`config.mk`:
```
export PLATFORM = asap7
export DESIGN_NAME = mem_access_arbiter_flat
export DESIGN_NICKNAME = d
export VERILOG_FILES = /design/src/rtl/mem_arb_pkg.sv /design/src/rtl/mem_access_arbiter_if.sv /design/src/rtl/mem_arb_prio.sv /design/src/rtl/mem_access_arbiter.sv /design/src/flat_wrapper.sv
export SDC_FILE = /design/constraint.sdc
export NUM_CORES = 1
export LEC_CHECK = 0
export BUFFER_PORTS_ARGS = -buffer_cell BUFx4_ASAP7_75t_R
export CAP_MARGIN = 30
export CORE_AREA = 1.5 1.5 12.6 12.8
export CORNER = TC
export CTS_CLUSTER_DIAMETER = 50
export DETAILED_ROUTE_END_ITERATION = 8
export DIE_AREA = 0 0 14.1 14.3
export GPL_TIMING_DRIVEN = 0
export PLACE_DENSITY = 0.63
export RECOVER_POWER = 25
export SLEW_MARGIN = 20
export SYNTH_ARGS = -nofsm -noshare
export SYNTH_HDL_FRONTEND = slang
export SYNTH_SLANG_ARGS = --single-unit
```
`constraint.sdc`:
```
# times in ps, capacitances in fF
create_clock -name clk -period 250 [get_ports clk]
set_input_delay 50 -clock clk [delete_from_list [all_inputs] [get_ports clk]]
set_output_delay 50 -clock clk [all_outputs]
set_load 2 [all_outputs]
```
`src/rtl/mem_arb_pkg.sv`:
```
// rtl/mem_arb_pkg.sv - shared encodings and helpers for the SRAM access arbiter
package mem_arb_pkg;

  typedef enum logic [1:0] {
    ST_IDLE = 2'd0,
    ST_PRE  = 2'd1,
    ST_ACC  = 2'd2,
    ST_REC  = 2'd3
  } state_t;

  localparam logic [2:0] MEM_SEL_EPC = 3'b001;
  localparam logic [2:0] MEM_SEL_S1  = 3'b010;
  localparam logic [2:0] MEM_SEL_S2  = 3'b100;

  localparam int REQ_RD  = 0;
  localparam int REQ_EPC = 1;
  localparam int REQ_SNS = 2;
  localparam int NUM_REQ = 3;

  function automatic logic sel_is_bank(input logic [2:0] sel);
    return (sel == MEM_SEL_EPC) || (sel == MEM_SEL_S1) || (sel == MEM_SEL_S2);
  endfunction

  function automatic logic sel_is_sensor(input logic [2:0] sel);
    return (sel == MEM_SEL_S1) || (sel == MEM_SEL_S2);
  endfunction

endpackage

```
`src/rtl/mem_access_arbiter_if.sv`:
```
// rtl/mem_access_arbiter_if.sv - requester handshakes and SRAM macro pins of the arbiter
interface mem_access_arbiter_if #(
  parameter int ADDR_W = 6,
  parameter int DATA_W = 16
) ();

  logic              rd_req;
  logic [2:0]        rd_sel;
  logic [ADDR_W-1:0] rd_addr;
  logic              rd_valid;
  logic [DATA_W-1:0] rd_data;
  logic              rd_err;

  logic              epc_wr_req;
  logic [ADDR_W-1:0] epc_wr_addr;
  logic [DATA_W-1:0] epc_wr_data;
  logic              epc_wr_done;

  logic              sns_wr_req;
  logic [2:0]        sns_wr_sel;
  logic [ADDR_W-1:0] sns_wr_addr;
  logic [DATA_W-1:0] sns_wr_data;
  logic              sns_wr_done;
  logic              sns_wr_err;

  logic [DATA_W-1:0] mem_read_in;
  logic              PC_B;
  logic              WE;
  logic              SE;
  logic [ADDR_W-1:0] mem_address;
  logic [2:0]        mem_sel;
  logic [DATA_W-1:0] mem_data_out;
  logic              busy;

  modport slave (
    input  rd_req, rd_sel, rd_addr,
    output rd_valid, rd_data, rd_err,
    input  epc_wr_req, epc_wr_addr, epc_wr_data,
    output epc_wr_done,
    input  sns_wr_req, sns_wr_sel, sns_wr_addr, sns_wr_data,
    output sns_wr_done, sns_wr_err,
    input  mem_read_in,
    output PC_B, WE, SE, mem_address, mem_sel, mem_data_out, busy
  );

  modport master (
    output rd_req, rd_sel, rd_addr,
    input  rd_valid, rd_data, rd_err,
    output epc_wr_req, epc_wr_addr, epc_wr_data,
    input  epc_wr_done,
    output sns_wr_req, sns_wr_sel, sns_wr_addr, sns_wr_data,
    input  sns_wr_done, sns_wr_err,
    output mem_read_in,
    input  PC_B, WE, SE, mem_address, mem_sel, mem_data_out, busy
  );

endinterface

```
`src/rtl/mem_arb_prio.sv`:
```
// rtl/mem_arb_prio.sv - fixed-priority pick with sensor-write starvation override
module mem_arb_prio
  import mem_arb_pkg::*;
#(
  parameter int STARVE_LIMIT = 4
) (
  input  logic               clk,
  input  logic               reset,
  input  logic [NUM_REQ-1:0] req,
  input  logic               take,
  output logic [NUM_REQ-1:0] grant
);

  localparam int CNT_W = $clog2(STARVE_LIMIT + 1);

  logic [CNT_W-1:0] starve_cnt;
  logic             starved;

  assign starved = (starve_cnt == CNT_W'(STARVE_LIMIT));

  always_comb begin
    grant = '0;
    if (req[REQ_SNS] && starved) begin
      grant[REQ_SNS] = 1'b1;
    end else if (req[REQ_RD]) begin
      grant[REQ_RD] = 1'b1;
    end else if (req[REQ_EPC]) begin
      grant[REQ_EPC] = 1'b1;
    end else if (req[REQ_SNS]) begin
      grant[REQ_SNS] = 1'b1;
    end
  end

  // Only grants made while a sensor write waits count toward forcing it.
  always_ff @(posedge clk) begin
    if (reset) begin
      starve_cnt <= '0;
    end else if (!req[REQ_SNS]) begin
      starve_cnt <= '0;
    end else if (take && (grant != '0)) begin
      if (grant[REQ_SNS]) begin
        starve_cnt <= '0;
      end else if (!starved) begin
        starve_cnt <= starve_cnt + CNT_W'(1);
      end
    end
  end

endmodule

```
`src/rtl/mem_access_arbiter.sv`:
```
// rtl/mem_access_arbiter.sv - sole owner of the SRAM macro; sequences precharge, access, recovery
module mem_access_arbiter
  import mem_arb_pkg::*;
#(
  parameter int ADDR_W       = 6,
  parameter int DATA_W       = 16,
  parameter int ACC_CYCLES   = 1,
  parameter int STARVE_LIMIT = 4
) (
  input  logic                 clk,
  input  logic                 reset,
  mem_access_arbiter_if.slave  bus
);

  localparam int ACC_W = (ACC_CYCLES > 1) ? $clog2(ACC_CYCLES) : 1;

  state_t              state;
  state_t              state_nxt;
  logic [NUM_REQ-1:0]  req;
  logic [NUM_REQ-1:0]  grant;
  logic [NUM_REQ-1:0]  cur;
  logic                cur_err;
  logic [ACC_W-1:0]    acc_cnt;
  logic                acc_last;
  logic                take;

  logic [2:0]          win_sel;
  logic [ADDR_W-1:0]   win_addr;
  logic [DATA_W-1:0]   win_data;
  logic                win_err;

  assign req      = {bus.sns_wr_req, bus.epc_wr_req, bus.rd_req};
  assign take     = (state == ST_IDLE);
  assign acc_last = (acc_cnt == ACC_W'(ACC_CYCLES - 1));

  mem_arb_prio #(
    .STARVE_LIMIT(STARVE_LIMIT)
  ) u_prio (
    .clk   (clk),
    .reset (reset),
    .req   (req),
    .take  (take),
    .grant (grant)
  );

  always_comb begin
    win_sel  = '0;
    win_addr = '0;
    win_data = '0;
    win_err  = 1'b0;
    if (grant[REQ_RD]) begin
      win_sel  = bus.rd_sel;
      win_addr = bus.rd_addr;
      win_err  = !sel_is_bank(bus.rd_sel);
    end else if (grant[REQ_EPC]) begin
      win_sel  = MEM_SEL_EPC;
      win_addr = bus.epc_wr_addr;
      win_data = bus.epc_wr_data;
    end else if (grant[REQ_SNS]) begin
      win_sel  = bus.sns_wr_sel;
      win_addr = bus.sns_wr_addr;
      win_data = bus.sns_wr_data;
      win_err  = !sel_is_sensor(bus.sns_wr_sel);
    end
  end

  always_comb begin
    state_nxt       = state;
    bus.PC_B        = 1'b1;
    bus.WE          = 1'b0;
    bus.SE          = 1'b0;
    bus.busy        = (state != ST_IDLE);
    bus.rd_valid    = 1'b0;
    bus.rd_err      = 1'b0;
    bus.epc_wr_done = 1'b0;
    bus.sns_wr_done = 1'b0;
    bus.sns_wr_err  = 1'b0;
    unique case (state)
      ST_IDLE: begin
        // Illegal selects skip the macro entirely and only report the error.
        if (grant != '0) state_nxt = win_err ? ST_REC : ST_PRE;
      end
      ST_PRE: begin
        bus.PC_B  = 1'b0;
        state_nxt = ST_ACC;
      end
      ST_ACC: begin
        bus.SE = cur[REQ_RD];
        bus.WE = !cur[REQ_RD];
        if (acc_last) state_nxt = ST_REC;
      end
      ST_REC: begin
        bus.rd_valid    = cur[REQ_RD];
        bus.rd_err      = cur[REQ_RD] & cur_err;
        bus.epc_wr_done = cur[REQ_EPC];
        bus.sns_wr_done = cur[REQ_SNS];
        bus.sns_wr_err  = cur[REQ_SNS] & cur_err;
        state_nxt       = ST_IDLE;
      end
      default: state_nxt = ST_IDLE;
    endcase
  end

  always_ff @(posedge clk) begin
    if (reset) begin
      state            <= ST_IDLE;
      cur              <= '0;
      cur_err          <= 1'b0;
      acc_cnt          <= '0;
      bus.mem_address  <= '0;
      bus.mem_sel      <= '0;
      bus.mem_data_out <= '0;
      bus.rd_data      <= '0;
    end else begin
      state   <= state_nxt;
      acc_cnt <= (state == ST_ACC) ? acc_cnt + ACC_W'(1) : '0;
      if (take && (grant != '0)) begin
        cur     <= grant;
        cur_err <= win_err;
        if (!win_err) begin
          bus.mem_address <= win_addr;
          bus.mem_sel     <= win_sel;
          if (!grant[REQ_RD]) bus.mem_data_out <= win_data;
        end
      end
      if ((state == ST_ACC) && acc_last && cur[REQ_RD]) begin
        bus.rd_data <= bus.mem_read_in;
      end
    end
  end

endmodule

```
`src/flat_wrapper.sv`:
```
// flat-port wrapper written by rule: the top's interface ports become plain ports
module mem_access_arbiter_flat import mem_arb_pkg::*;
#(
  parameter int ADDR_W       = 6,
  parameter int DATA_W       = 16,
  parameter int ACC_CYCLES   = 1,
  parameter int STARVE_LIMIT = 4
)
  (clk, reset, bus_rd_req, bus_rd_sel, bus_rd_addr, bus_rd_valid, bus_rd_data, bus_rd_err, bus_epc_wr_req, bus_epc_wr_addr, bus_epc_wr_data, bus_epc_wr_done, bus_sns_wr_req, bus_sns_wr_sel, bus_sns_wr_addr, bus_sns_wr_data, bus_sns_wr_done, bus_sns_wr_err, bus_mem_read_in, bus_PC_B, bus_WE, bus_SE, bus_mem_address, bus_mem_sel, bus_mem_data_out, bus_busy);
  mem_access_arbiter_if #(.ADDR_W(ADDR_W), .DATA_W(DATA_W)) bus_i ();
  input  logic clk;
  input  logic reset;
  input wire logic [$bits(bus_i.rd_req)-1:0] bus_rd_req;
  input wire logic [$bits(bus_i.rd_sel)-1:0] bus_rd_sel;
  input wire logic [$bits(bus_i.rd_addr)-1:0] bus_rd_addr;
  output wire logic [$bits(bus_i.rd_valid)-1:0] bus_rd_valid;
  output wire logic [$bits(bus_i.rd_data)-1:0] bus_rd_data;
  output wire logic [$bits(bus_i.rd_err)-1:0] bus_rd_err;
  input wire logic [$bits(bus_i.epc_wr_req)-1:0] bus_epc_wr_req;
  input wire logic [$bits(bus_i.epc_wr_addr)-1:0] bus_epc_wr_addr;
  input wire logic [$bits(bus_i.epc_wr_data)-1:0] bus_epc_wr_data;
  output wire logic [$bits(bus_i.epc_wr_done)-1:0] bus_epc_wr_done;
  input wire logic [$bits(bus_i.sns_wr_req)-1:0] bus_sns_wr_req;
  input wire logic [$bits(bus_i.sns_wr_sel)-1:0] bus_sns_wr_sel;
  input wire logic [$bits(bus_i.sns_wr_addr)-1:0] bus_sns_wr_addr;
  input wire logic [$bits(bus_i.sns_wr_data)-1:0] bus_sns_wr_data;
  output wire logic [$bits(bus_i.sns_wr_done)-1:0] bus_sns_wr_done;
  output wire logic [$bits(bus_i.sns_wr_err)-1:0] bus_sns_wr_err;
  input wire logic [$bits(bus_i.mem_read_in)-1:0] bus_mem_read_in;
  output wire logic [$bits(bus_i.PC_B)-1:0] bus_PC_B;
  output wire logic [$bits(bus_i.WE)-1:0] bus_WE;
  output wire logic [$bits(bus_i.SE)-1:0] bus_SE;
  output wire logic [$bits(bus_i.mem_address)-1:0] bus_mem_address;
  output wire logic [$bits(bus_i.mem_sel)-1:0] bus_mem_sel;
  output wire logic [$bits(bus_i.mem_data_out)-1:0] bus_mem_data_out;
  output wire logic [$bits(bus_i.busy)-1:0] bus_busy;
  assign bus_i.rd_req = bus_rd_req;
  assign bus_i.rd_sel = bus_rd_sel;
  assign bus_i.rd_addr = bus_rd_addr;
  assign bus_rd_valid = bus_i.rd_valid;
  assign bus_rd_data = bus_i.rd_data;
  assign bus_rd_err = bus_i.rd_err;
  assign bus_i.epc_wr_req = bus_epc_wr_req;
  assign bus_i.epc_wr_addr = bus_epc_wr_addr;
  assign bus_i.epc_wr_data = bus_epc_wr_data;
  assign bus_epc_wr_done = bus_i.epc_wr_done;
  assign bus_i.sns_wr_req = bus_sns_wr_req;
  assign bus_i.sns_wr_sel = bus_sns_wr_sel;
  assign bus_i.sns_wr_addr = bus_sns_wr_addr;
  assign bus_i.sns_wr_data = bus_sns_wr_data;
  assign bus_sns_wr_done = bus_i.sns_wr_done;
  assign bus_sns_wr_err = bus_i.sns_wr_err;
  assign bus_i.mem_read_in = bus_mem_read_in;
  assign bus_PC_B = bus_i.PC_B;
  assign bus_WE = bus_i.WE;
  assign bus_SE = bus_i.SE;
  assign bus_mem_address = bus_i.mem_address;
  assign bus_mem_sel = bus_i.mem_sel;
  assign bus_mem_data_out = bus_i.mem_data_out;
  assign bus_busy = bus_i.busy;
  mem_access_arbiter #(.ADDR_W(ADDR_W), .DATA_W(DATA_W), .ACC_CYCLES(ACC_CYCLES), .STARVE_LIMIT(STARVE_LIMIT)) u_core (.clk(clk), .reset(reset), .bus(bus_i));
endmodule
```
==> impl_metrics.ini, run 1 <==
[finish]
fin_cells = 513
drive_gt1_share_pct = 59.4
syn_to_final_growth_pct = 55.9
multi_input_area_um2 = 17.2
final_common_cell = BUFx4
stdcell_area_um2 = 55.6
fillers = 596
num_antenna_cells = 0
finalNetCount = 507
mostFrequentLayoutCells = 122 x BUFx4, 52 x INVx1, 51 x DFFHQNx1, 43 x OA211x2, 27 x AO21x1
regArea_um2 = 14.9

[clocking]
clk_latency_ps = 60
path_clk_slew_ps = 27
clockBufferDepth = 2
holdBufCountCts = 0
cts_tree = built
numClockSinks = 51
cts_buffers = 5
htreeDepth = 2
cts_root_buffer = BUFx4

[critical_path]
crit_path_start_kind = flop
slowest_stage = DFFHQNx1
rr_endpoint = u_core.bus.mem_data_out[15]
cp-end-kind = flop
crit_chain = AND2x2 -> AO33x2 -> AO221x2 -> BUFx6f -> AO221x1 -> OA211x2
critical_path_class = reg -> reg
r2r_slack_ps = -36
cp.arrival_ps = 343
reg2reg_depth = 6
cp_max_fo = 10
timing.rr.start = u_core.u_prio.starve_cnt[1]
cpPeakStageDelay_ps = 69
required_ps = 308

[grt]
grt_pass1_wl_mm = 1.63
grt_start_max_net_pins = 16
grt_pass1_vias = 3120
grt_use_total_pct = 6.38
gr-total-overflow = 0

[floorplanning]
die-area_um2 = 202
initial_utilization_pct = 29.1
rows = 41
ios = 127
fp.dieW_um = 14.1
die_h_um = 14.3
core_um2 = 123

[timing]
rsz0062_at_grt = yes
min_period_ps = 286
skew_ps = 4.17
worstMarginPinSlew_ps = 46.7
setup_viol = 35
max_freq_ghz = 3.50
slew_headroom_pct = 85.4
finalWorstSetupSlack_ps = -35.7
setup_tns_ps = -876
drv_slew = 0
finalHoldViolCount = 0
post-route-period-util_pct = 114

[outcome]
violations = setup timing
run_status = finished with violations

[hold_path]
hold_end = u_core.u_prio.starve_cnt[0]
min_from = bus_sns_wr_req
hp-class = in -> reg
holdPathStages = 2

[place]
io_buffers = 126
dpl.hpwl_um = 851
dp_slack_ps = -50.3
place_congestion = 0.539
placed_area_um2 = 51.3
dp.cells = 485

[logic_synthesis]
ys_ff_latch = 51
synthesis.area_um2 = 35.7
yosysUniqueCellTypes = 27
postSynthCellCount = 277
seq_area_frac_synth_pct = 41.7
yosys_warnings = 1
synth_ff_type = DFFHQNx1
async_flop_share_pct = 0
syn_area_per_cell_um2 = 0.129
synth_fp_nets = 354

[detailed_routing]
vias_per_cell = 6.36
first_pass_iters = 4
num_vias = 3263
post_drt_wl_per_cell_um = 2.11
drtIter0Drc = 148
drc_errors = 0
wirelength_mm = 1.08
drtAntennaViolNets = 0
m4_length_um = 74
m2_length_um = 365
dr_wl_m3_um = 496

[pwr]
vdd_ir_drop_max_uv = 4560
leakage_nw = 57.9
switching_share_pct = 27.2
power.density_nw_per_um2 = 11700
power.switching_mw = 0.177
power.share.sequential_pct = 43.8
p_int_mw = 0.472
clock_power_share_pct = 21.7
p_comb_share_pct = 34.5

[job]
cap_violations = 0
-- worst max-delay path by stage --
stage                                      from                          end  slack, ps
floorplan           u_core.u_prio.starve_cnt[0]  u_core.bus.mem_data_out[10]        -17
global placement                     bus_rd_req  u_core.bus.mem_data_out[10]        -49
detailed placement                   bus_rd_req  u_core.bus.mem_data_out[11]        -50
CTS                 u_core.u_prio.starve_cnt[1]  u_core.bus.mem_data_out[15]        -35
global route        u_core.u_prio.starve_cnt[1]   u_core.bus.mem_data_out[8]        -41
finish              u_core.u_prio.starve_cnt[1]  u_core.bus.mem_data_out[15]        -36
-- final cells by class --
| cell class | count | share of cell area (%) |
|---|---|---|
| Sequential cell | 51 | 26.7 |
| Inverter | 55 | 4.45 |
| Multi-Input combinational cell | 150 | 30.9 |
| Clock inverter | 1 | 0.131 |
| Timing Repair Buffer | 148 | 27.9 |
| Clock buffer | 7 | 1.49 |
| Buffer | 19 | 4.11 |
| Tap cell | 82 | 4.30 |
-- cell usage after synthesis (5+ instances only) --
| cell | number | area share, % |
|---|---|---|
| AO221x2 | 7 | 3.1 |
| AO32x1 | 7 | 2.3 |
| OA211x2 | 43 | 14 |
| BUFx3 | 6 | 1.5 |
| AO21x1 | 27 | 6.6 |
| BUFx2 | 13 | 2.7 |
| AND3x1 | 10 | 2.5 |
| NAND2x1 | 13 | 3.2 |
| OA21x2 | 5 | 1.4 |
| AO221x1 | 15 | 6.1 |
| INVx1 | 54 | 6.6 |
| DFFHQNx1 | 51 | 42 |
-- repair_timing --
action | 4_1_cts | 5_1_grt
pin swaps | 13 | 8
endpoints found under the setup margin | 48 | 47
resized for setup | 39 | 8
cloned | 1 | 0
setup buffers | 18 | 4
-- per-layer routing --
layer / global-route usage (%) / share of wire, %
M7: 0 / 0
M4: 1.82 / 6.9
M6: 0 / 0
M2: 12.2 / 34
M5: 5.17 / 13
M3: 12.2 / 46
-- critical path: cells and delay by family, from the launching register on --
kind	cells	cell delay (ps)
and+or+nand+nor	1	29
AOI/OAI and AO/OA	4	157
buffers and inverters	1	27
DFF	1	69
-- cell families (layout without fill, tap and decap cells) --
family                 Yosys count  in the layout  synth area share, %
buffers and inverters           76            230                 11.7
flip-flops                      51             51                 41.7
AND/OR/NAND/NOR                 41             41                 10.5
AO/OA/AOI/OAI                  107            107                 35.2
XOR/XNOR                         2              2                0.899
-- registers in the layout, indices dropped and copies added (netlist names) --
register / flops
u_core.u_prio.starve_cnt: 3
u_core.acc_cnt: 1
u_core.cur: 3
u_core.bus.rd_data: 16
u_core.bus.mem_address: 6
u_core.state: 2
u_core.cur_err: 1
u_core.bus.mem_data_out: 16
u_core.bus.mem_sel: 3
-- power by group through the flow --
stage	Combinational [mW]	Clock, mW	Sequential (mW)
3_3_place_gp	0.191	0	0.294
6_report	0.224	0.141	0.284
4_1_cts	0.220	0.143	0.284
5_1_grt	0.234	0.151	0.286
3_5_place_dp	0.192	0	0.294
2_1_floorplan	0.113	0	0.293
-- per-stage QoR --
| step | hold WS, ps | total power [mW] | utilization (%) |
|---|---|---|---|
| after floorplan | 51.9 | 0.407 | - |
| after global placement | 65.3 | 0.486 | 41.8 |
| after detailed placement | 65.9 | 0.487 | 41.8 |
| after CTS | 15.6 | 0.647 | 45.0 |
| after global routing | 14.1 | 0.670 | 45.4 |
| final | 16.0 | 0.649 | 45.4 |
No activity file was read; power rests on OpenSTA's default activity.
==> run 2, diff against run 1 <==
- PLACE_DENSITY: 0.63 -> 0.55
==> run 2 against run 1 <==
The flow still finishes with violations (setup timing); sequential cell count stayed put; non-clock buffer count is 5 lower; via count is 1.2% higher; critical path type unchanged; sequential power hardly changed; largest cell class unchanged.
==> impl_metrics.ini, run 2 (same netlist as run 1, synthesis figures left out) <==
[critical_path]
cp_max_fo = 6
path_buf_inv = 1
cpPeakStageDelay_ps = 69
required_ps = 306
cp-end-kind = flop
cpLargestDelayFamily = compound AO/OA/AOI/OAI gates
critical_path_class = reg -> reg
crit_chain = AND2x2 -> AO33x2 -> AO221x2 -> BUFx6f -> AO221x2 -> OA211x2
slowest_stage = DFFHQNx1
cp.arrival_ps = 337
crit_path_start_kind = flop
critPathMostFrequentCell = AO221x2

[floorplanning]
initial_utilization_pct = 29.1
ios = 127
rows = 41
die-area_um2 = 202
core_um2 = 123
fp.dieW_um = 14.1
die_h_um = 14.3

[timing]
finalHoldWorstSlack_ps = 16.8
rsz0062_at_grt = yes
min_period_ps = 281
worstMarginPinSlew_ps = 46.9
finalHoldViolCount = 0
setup_viol = 35
slew_headroom_pct = 85.3
max_freq_ghz = 3.56
post-route-period-util_pct = 112
skew_ps = 3.78
drv_slew = 0
finalWorstSetupSlack_ps = -30.5

[finish]
fin_cells = 507
syn_to_final_growth_pct = 53.1
top_regs = u_core.bus.mem_data_out (16), u_core.bus.rd_data (16), u_core.bus.mem_address (6)
fillers = 660
finalNetCount = 502
num_antenna_cells = 0
final_common_cell = BUFx4
drive_gt1_share_pct = 57.6
mostFrequentLayoutCells = 123 x BUFx4, 52 x INVx1, 51 x DFFHQNx1, 43 x OA211x2, 27 x AO21x1
stdcell_area_um2 = 54.6

[pwr]
power.density_nw_per_um2 = 11500
finalPower_mw = 0.629
leakage_nw = 57.0
vdd_ir_drop_max_uv = 5050

[clocking]
cts_root_buffer = BUFx4
path_clk_slew_ps = 27
clockBufferDepth = 2
cts_tree = built
htreeDepth = 2
clk_latency_ps = 59
cts_buffers = 5
numClockSinks = 51

[place]
placed_area_um2 = 51.3
dpl.hpwl_um = 854
place_congestion = 0.511
dp.cells = 485
io_buffers = 126

[grt]
grt_start_max_net_pins = 15
grt_pass1_wl_mm = 1.59
gr-total-overflow = 0
grt_pass1_vias = 3078
grt_use_total_pct = 6.27

[outcome]
violations = setup timing
run_status = finished with violations

[detailed_routing]
drtAntennaViolNets = 0
wirelength_mm = 1.08
vias_per_cell = 6.51
post_drt_wl_per_cell_um = 2.14
num_vias = 3301
first_pass_iters = 4
drc_errors = 0
drtIter0Drc = 98

[hold_path]
hp-class = in -> reg

[job]
cap_violations = 0
## run 2: repair_timing
action,in CTS,in global routing
gates resized for setup,29,7
pin swaps,10,1
hold buffers,0,0
cloned,1,1
hold endpoints to repair,0,0
setup buffers,14,1
setup endpoints to repair,48,40
## run 2: final cells by class
class | count | area (µm²) | share of cell area, %
Timing Repair Buffer | 143 | 14.9 | 27.2
Buffer | 19 | 2.38 | 4.35
Inverter | 55 | 2.45 | 4.48
Multi-Input combinational cell | 150 | 16.8 | 30.8
Sequential cell | 51 | 14.9 | 27.2
Tap cell | 82 | 2.39 | 4.38
Clock buffer | 7 | 0.831 | 1.52
## run 2: final timing paths
path | endpoint | cells past startpoint | slack, ps | startpoint
max | u_core.bus.mem_data_out[2] | 6 | -31 | u_core.u_prio.starve_cnt[1]
min reg2reg | u_core.bus.mem_sel[2] | 2 | 66 | u_core.bus.mem_sel[2]
max reg2reg | u_core.bus.mem_data_out[2] | 6 | -31 | u_core.u_prio.starve_cnt[1]
min | u_core.u_prio.starve_cnt[0] | 2 | 17 | bus_sns_wr_req
## run 2: per-stage QoR
| stage | setup TNS (ps) | utilization (%) | setup WS (ps) |
|---|---|---|---|
| 3_5_place_dp | -1073 | 41.8 | -51.2 |
| 4_1_cts | -683 | 44.3 | -28.3 |
| 2_1_floorplan | -222 | - | -16.6 |
| 3_3_place_gp | -1079 | 41.8 | -51.9 |
| 5_1_grt | -978 | 44.6 | -35.5 |
| 6_report | -756 | 44.6 | -30.5 |
## run 2: worst reg2reg max path, stage delays in order (launching register included)
cell,delay [ps]
DFFHQNx1,69
AND2x2,30
AO33x2,44
AO221x2,44
BUFx6f,22
AO221x2,35
OA211x2,35
## run 2: layer usage
layer  global-route usage (%)  up-vias  routed length [µm]
M1                          -     1283                   -
M2                       12.2     1697                 380
M3                       11.5      207                 475
M4                       1.72      114                  83
M5                       5.52        0                 144
M6                          0        0                   0
M7                          0        -                   0
## run 2: power breakdown
group / switching [mW] / total (mW) / internal (mW)
combinational: 0.0819 / 0.209 / 0.127
sequential: 0.0107 / 0.283 / 0.273
clock: 0.0764 / 0.137 / 0.0606
==> run 3, diff against run 2 <==
- CORE_AREA: 1.5 1.5 12.6 12.8 -> 1.5 1.5 10.7 10.9
- DIE_AREA: 0 0 14.1 14.3 -> 0 0 12.2 12.4
- PLACE_DENSITY: 0.55 -> 0.74
==> run 3 against run 2 <==
The flow still finishes with violations (setup timing); via count rose by 0.88%; clock power grew 45%; sequential cell count did not move; non-clock buffer count is 3 higher; utilization is 21 points higher; critical path depth grew 1; sequential power hardly changed; register-to-register slack worse by 2 ps; fmax fell by 0.65%; sequential share of layout area decreased by 0.14 points; combinational power hardly changed.
==> impl_metrics.ini, run 3 (same netlist as run 1, synthesis figures left out) <==
[pwr]
vdd_ir_drop_max_uv = 3930
leakage_nw = 58.3
power.density_nw_per_um2 = 12600
finalPower_mw = 0.689

[clocking]
numClockSinks = 51
clockBufferDepth = 2
path_clk_slew_ps = 48
holdBufCountCts = 0
clk_latency_ps = 59
cts_buffers = 5
cts_tree = built
htreeDepth = 2
cts_root_buffer = BUFx2

[critical_path]
reg2reg_depth = 7
crit_path_start_kind = flop
crit_chain = BUFx2 -> AND2x2 -> NAND2x1 -> AO221x2 -> BUFx6f -> AO221x2 -> OA211x2
r2r_slack_ps = -32
slowest_stage = DFFHQNx1
cpLargestDelayFamily = compound AO/OA/AOI/OAI gates
cpPeakStageDelay_ps = 66
timing.rr.start = u_core.state[0]
cp-startpoint = u_core.state[0]
path_buf_inv = 2
cp_max_fo = 6
critPathMostFrequentCell = AO221x2
cp.arrival_ps = 343
required_ps = 311
cp-end-kind = flop
rr_endpoint = u_core.bus.mem_data_out[4]
critical_path_class = reg -> reg

[place]
placed_area_um2 = 50.9
io_buffers = 126
dpl.hpwl_um = 793
place_congestion = 0.528

[timing]
finalWorstSetupSlack_ps = -32.4
skew_ps = 5.82
drv_slew = 0
finalHoldViolCount = 0
setup_tns_ps = -895
rsz0062_at_grt = yes
max_freq_ghz = 3.54
setup_viol = 35
slew_headroom_pct = 83.7
min_period_ps = 282
worstMarginPinSlew_ps = 52.1
post-route-period-util_pct = 113

[grt]
grtUsagem3_pct = 15.7
gr-usage-m2_pct = 16.7
grt_pass1_vias = 3115
grt_pass1_wl_mm = 1.56
grt_util_m4_pct = 2.30
grt_use_total_pct = 8.12
grt_start_max_net_pins = 17
busiest_layer = M2
gr-total-overflow = 0

[finish]
multi_input_area_um2 = 16.8
fillers = 442
final_common_cell = BUFx4
syn_to_final_growth_pct = 53.9
drive_gt1_share_pct = 57.6
top_regs = u_core.bus.mem_data_out (16), u_core.bus.rd_data (16), u_core.bus.mem_address (6)
num_antenna_cells = 0
stdcell_area_um2 = 54.9
regArea_um2 = 14.9
mostFrequentLayoutCells = 118 x BUFx4, 52 x INVx1, 51 x DFFHQNx1, 43 x OA211x2, 27 x AO21x1
finalNetCount = 505

[floorplanning]
die_h_um = 12.4
fp.dieW_um = 12.2
initial_utilization_pct = 42.3
ios = 127
rows = 34
core_um2 = 84.3
die-area_um2 = 151

[detailed_routing]
num_vias = 3330
first_pass_iters = 4
drtAntennaViolNets = 0
vias_per_cell = 6.70
drc_errors = 0
drtIter0Drc = 127
wirelength_mm = 1.04
post_drt_wl_per_cell_um = 2.10

[outcome]
violations = setup timing
run_status = finished with violations

[hold_path]
min_from = bus_sns_wr_req
hp-class = in -> reg
hold_end = u_core.u_prio.starve_cnt[1]
holdPathStages = 2

[job]
cap_violations = 0
-- run 3: cell types whose count changed in the layout (fill, tap and decap cells not counted), moves of 2 or more --
cell    before  now
BUFx4      123  118
BUFx2        7   13
BUFx24       0    2
BUFx3       15   17
-- run 3: stage by stage --
| stage | hold slack [ps] | util [%] | instances | worst slack, ps |
|---|---|---|---|---|
| 2_1_floorplan | 51.9 | - | 277 | -16.6 |
| 3_3_place_gp | 64.9 | 60.4 | 471 | -47.4 |
| 3_5_place_dp | 66.6 | 60.4 | 471 | -46.8 |
| 4_1_cts | 10.0 | 65.0 | 496 | -30.5 |
| 5_1_grt | 7.49 | 65.1 | 497 | -41.7 |
| 6_report | 10.7 | 65.1 | 497 | -32.4 |
-- run 3: worst max-delay path by stage --
| stage | end | slack, ps | cells after the start |
|---|---|---|---|
| after floorplan | u_core.bus.mem_data_out[10] | -17 | 6 |
| after global placement | u_core.bus.mem_data_out[7] | -47 | 8 |
| after detailed placement | u_core.bus.mem_data_out[11] | -47 | 8 |
| after CTS | bus_rd_err | -31 | 4 |
| after global routing | bus_sns_wr_err | -42 | 4 |
| final | u_core.bus.mem_data_out[4] | -32 | 7 |
-- run 3: power breakdown --
group | switching [mW] | internal [mW] | total (mW)
clock network | 0.0831 | 0.116 | 0.199
logic | 0.0821 | 0.125 | 0.207
registers | 0.0106 | 0.272 | 0.282
total | 0.176 | 0.513 | 0.689
-- run 3: what timing repair did --
action,4_1_cts,5_1_grt
setup buffers,18,1
resized for setup,30,3
endpoints found under the setup margin,48,46
pin swaps,9,2
endpoints found under the hold margin,0,0
-- run 3: routing by layer --
metal / vias to the layer above / routed length [µm]
M1: 1290 / -
M2: 1705 / 351
M3: 233 / 474
M4: 102 / 95
M5: 0 / 121
M6: 0 / 0
M7: - / 0
-- run 3: cell type report --
class,count,share of cell area [%]
multi-input combinational,150,30.5
buffer,20,4.49
sequential,51,27.1
tap,68,3.61
timing repair buffer,145,27.2
inverter,55,4.49
clock buffer,8,2.63
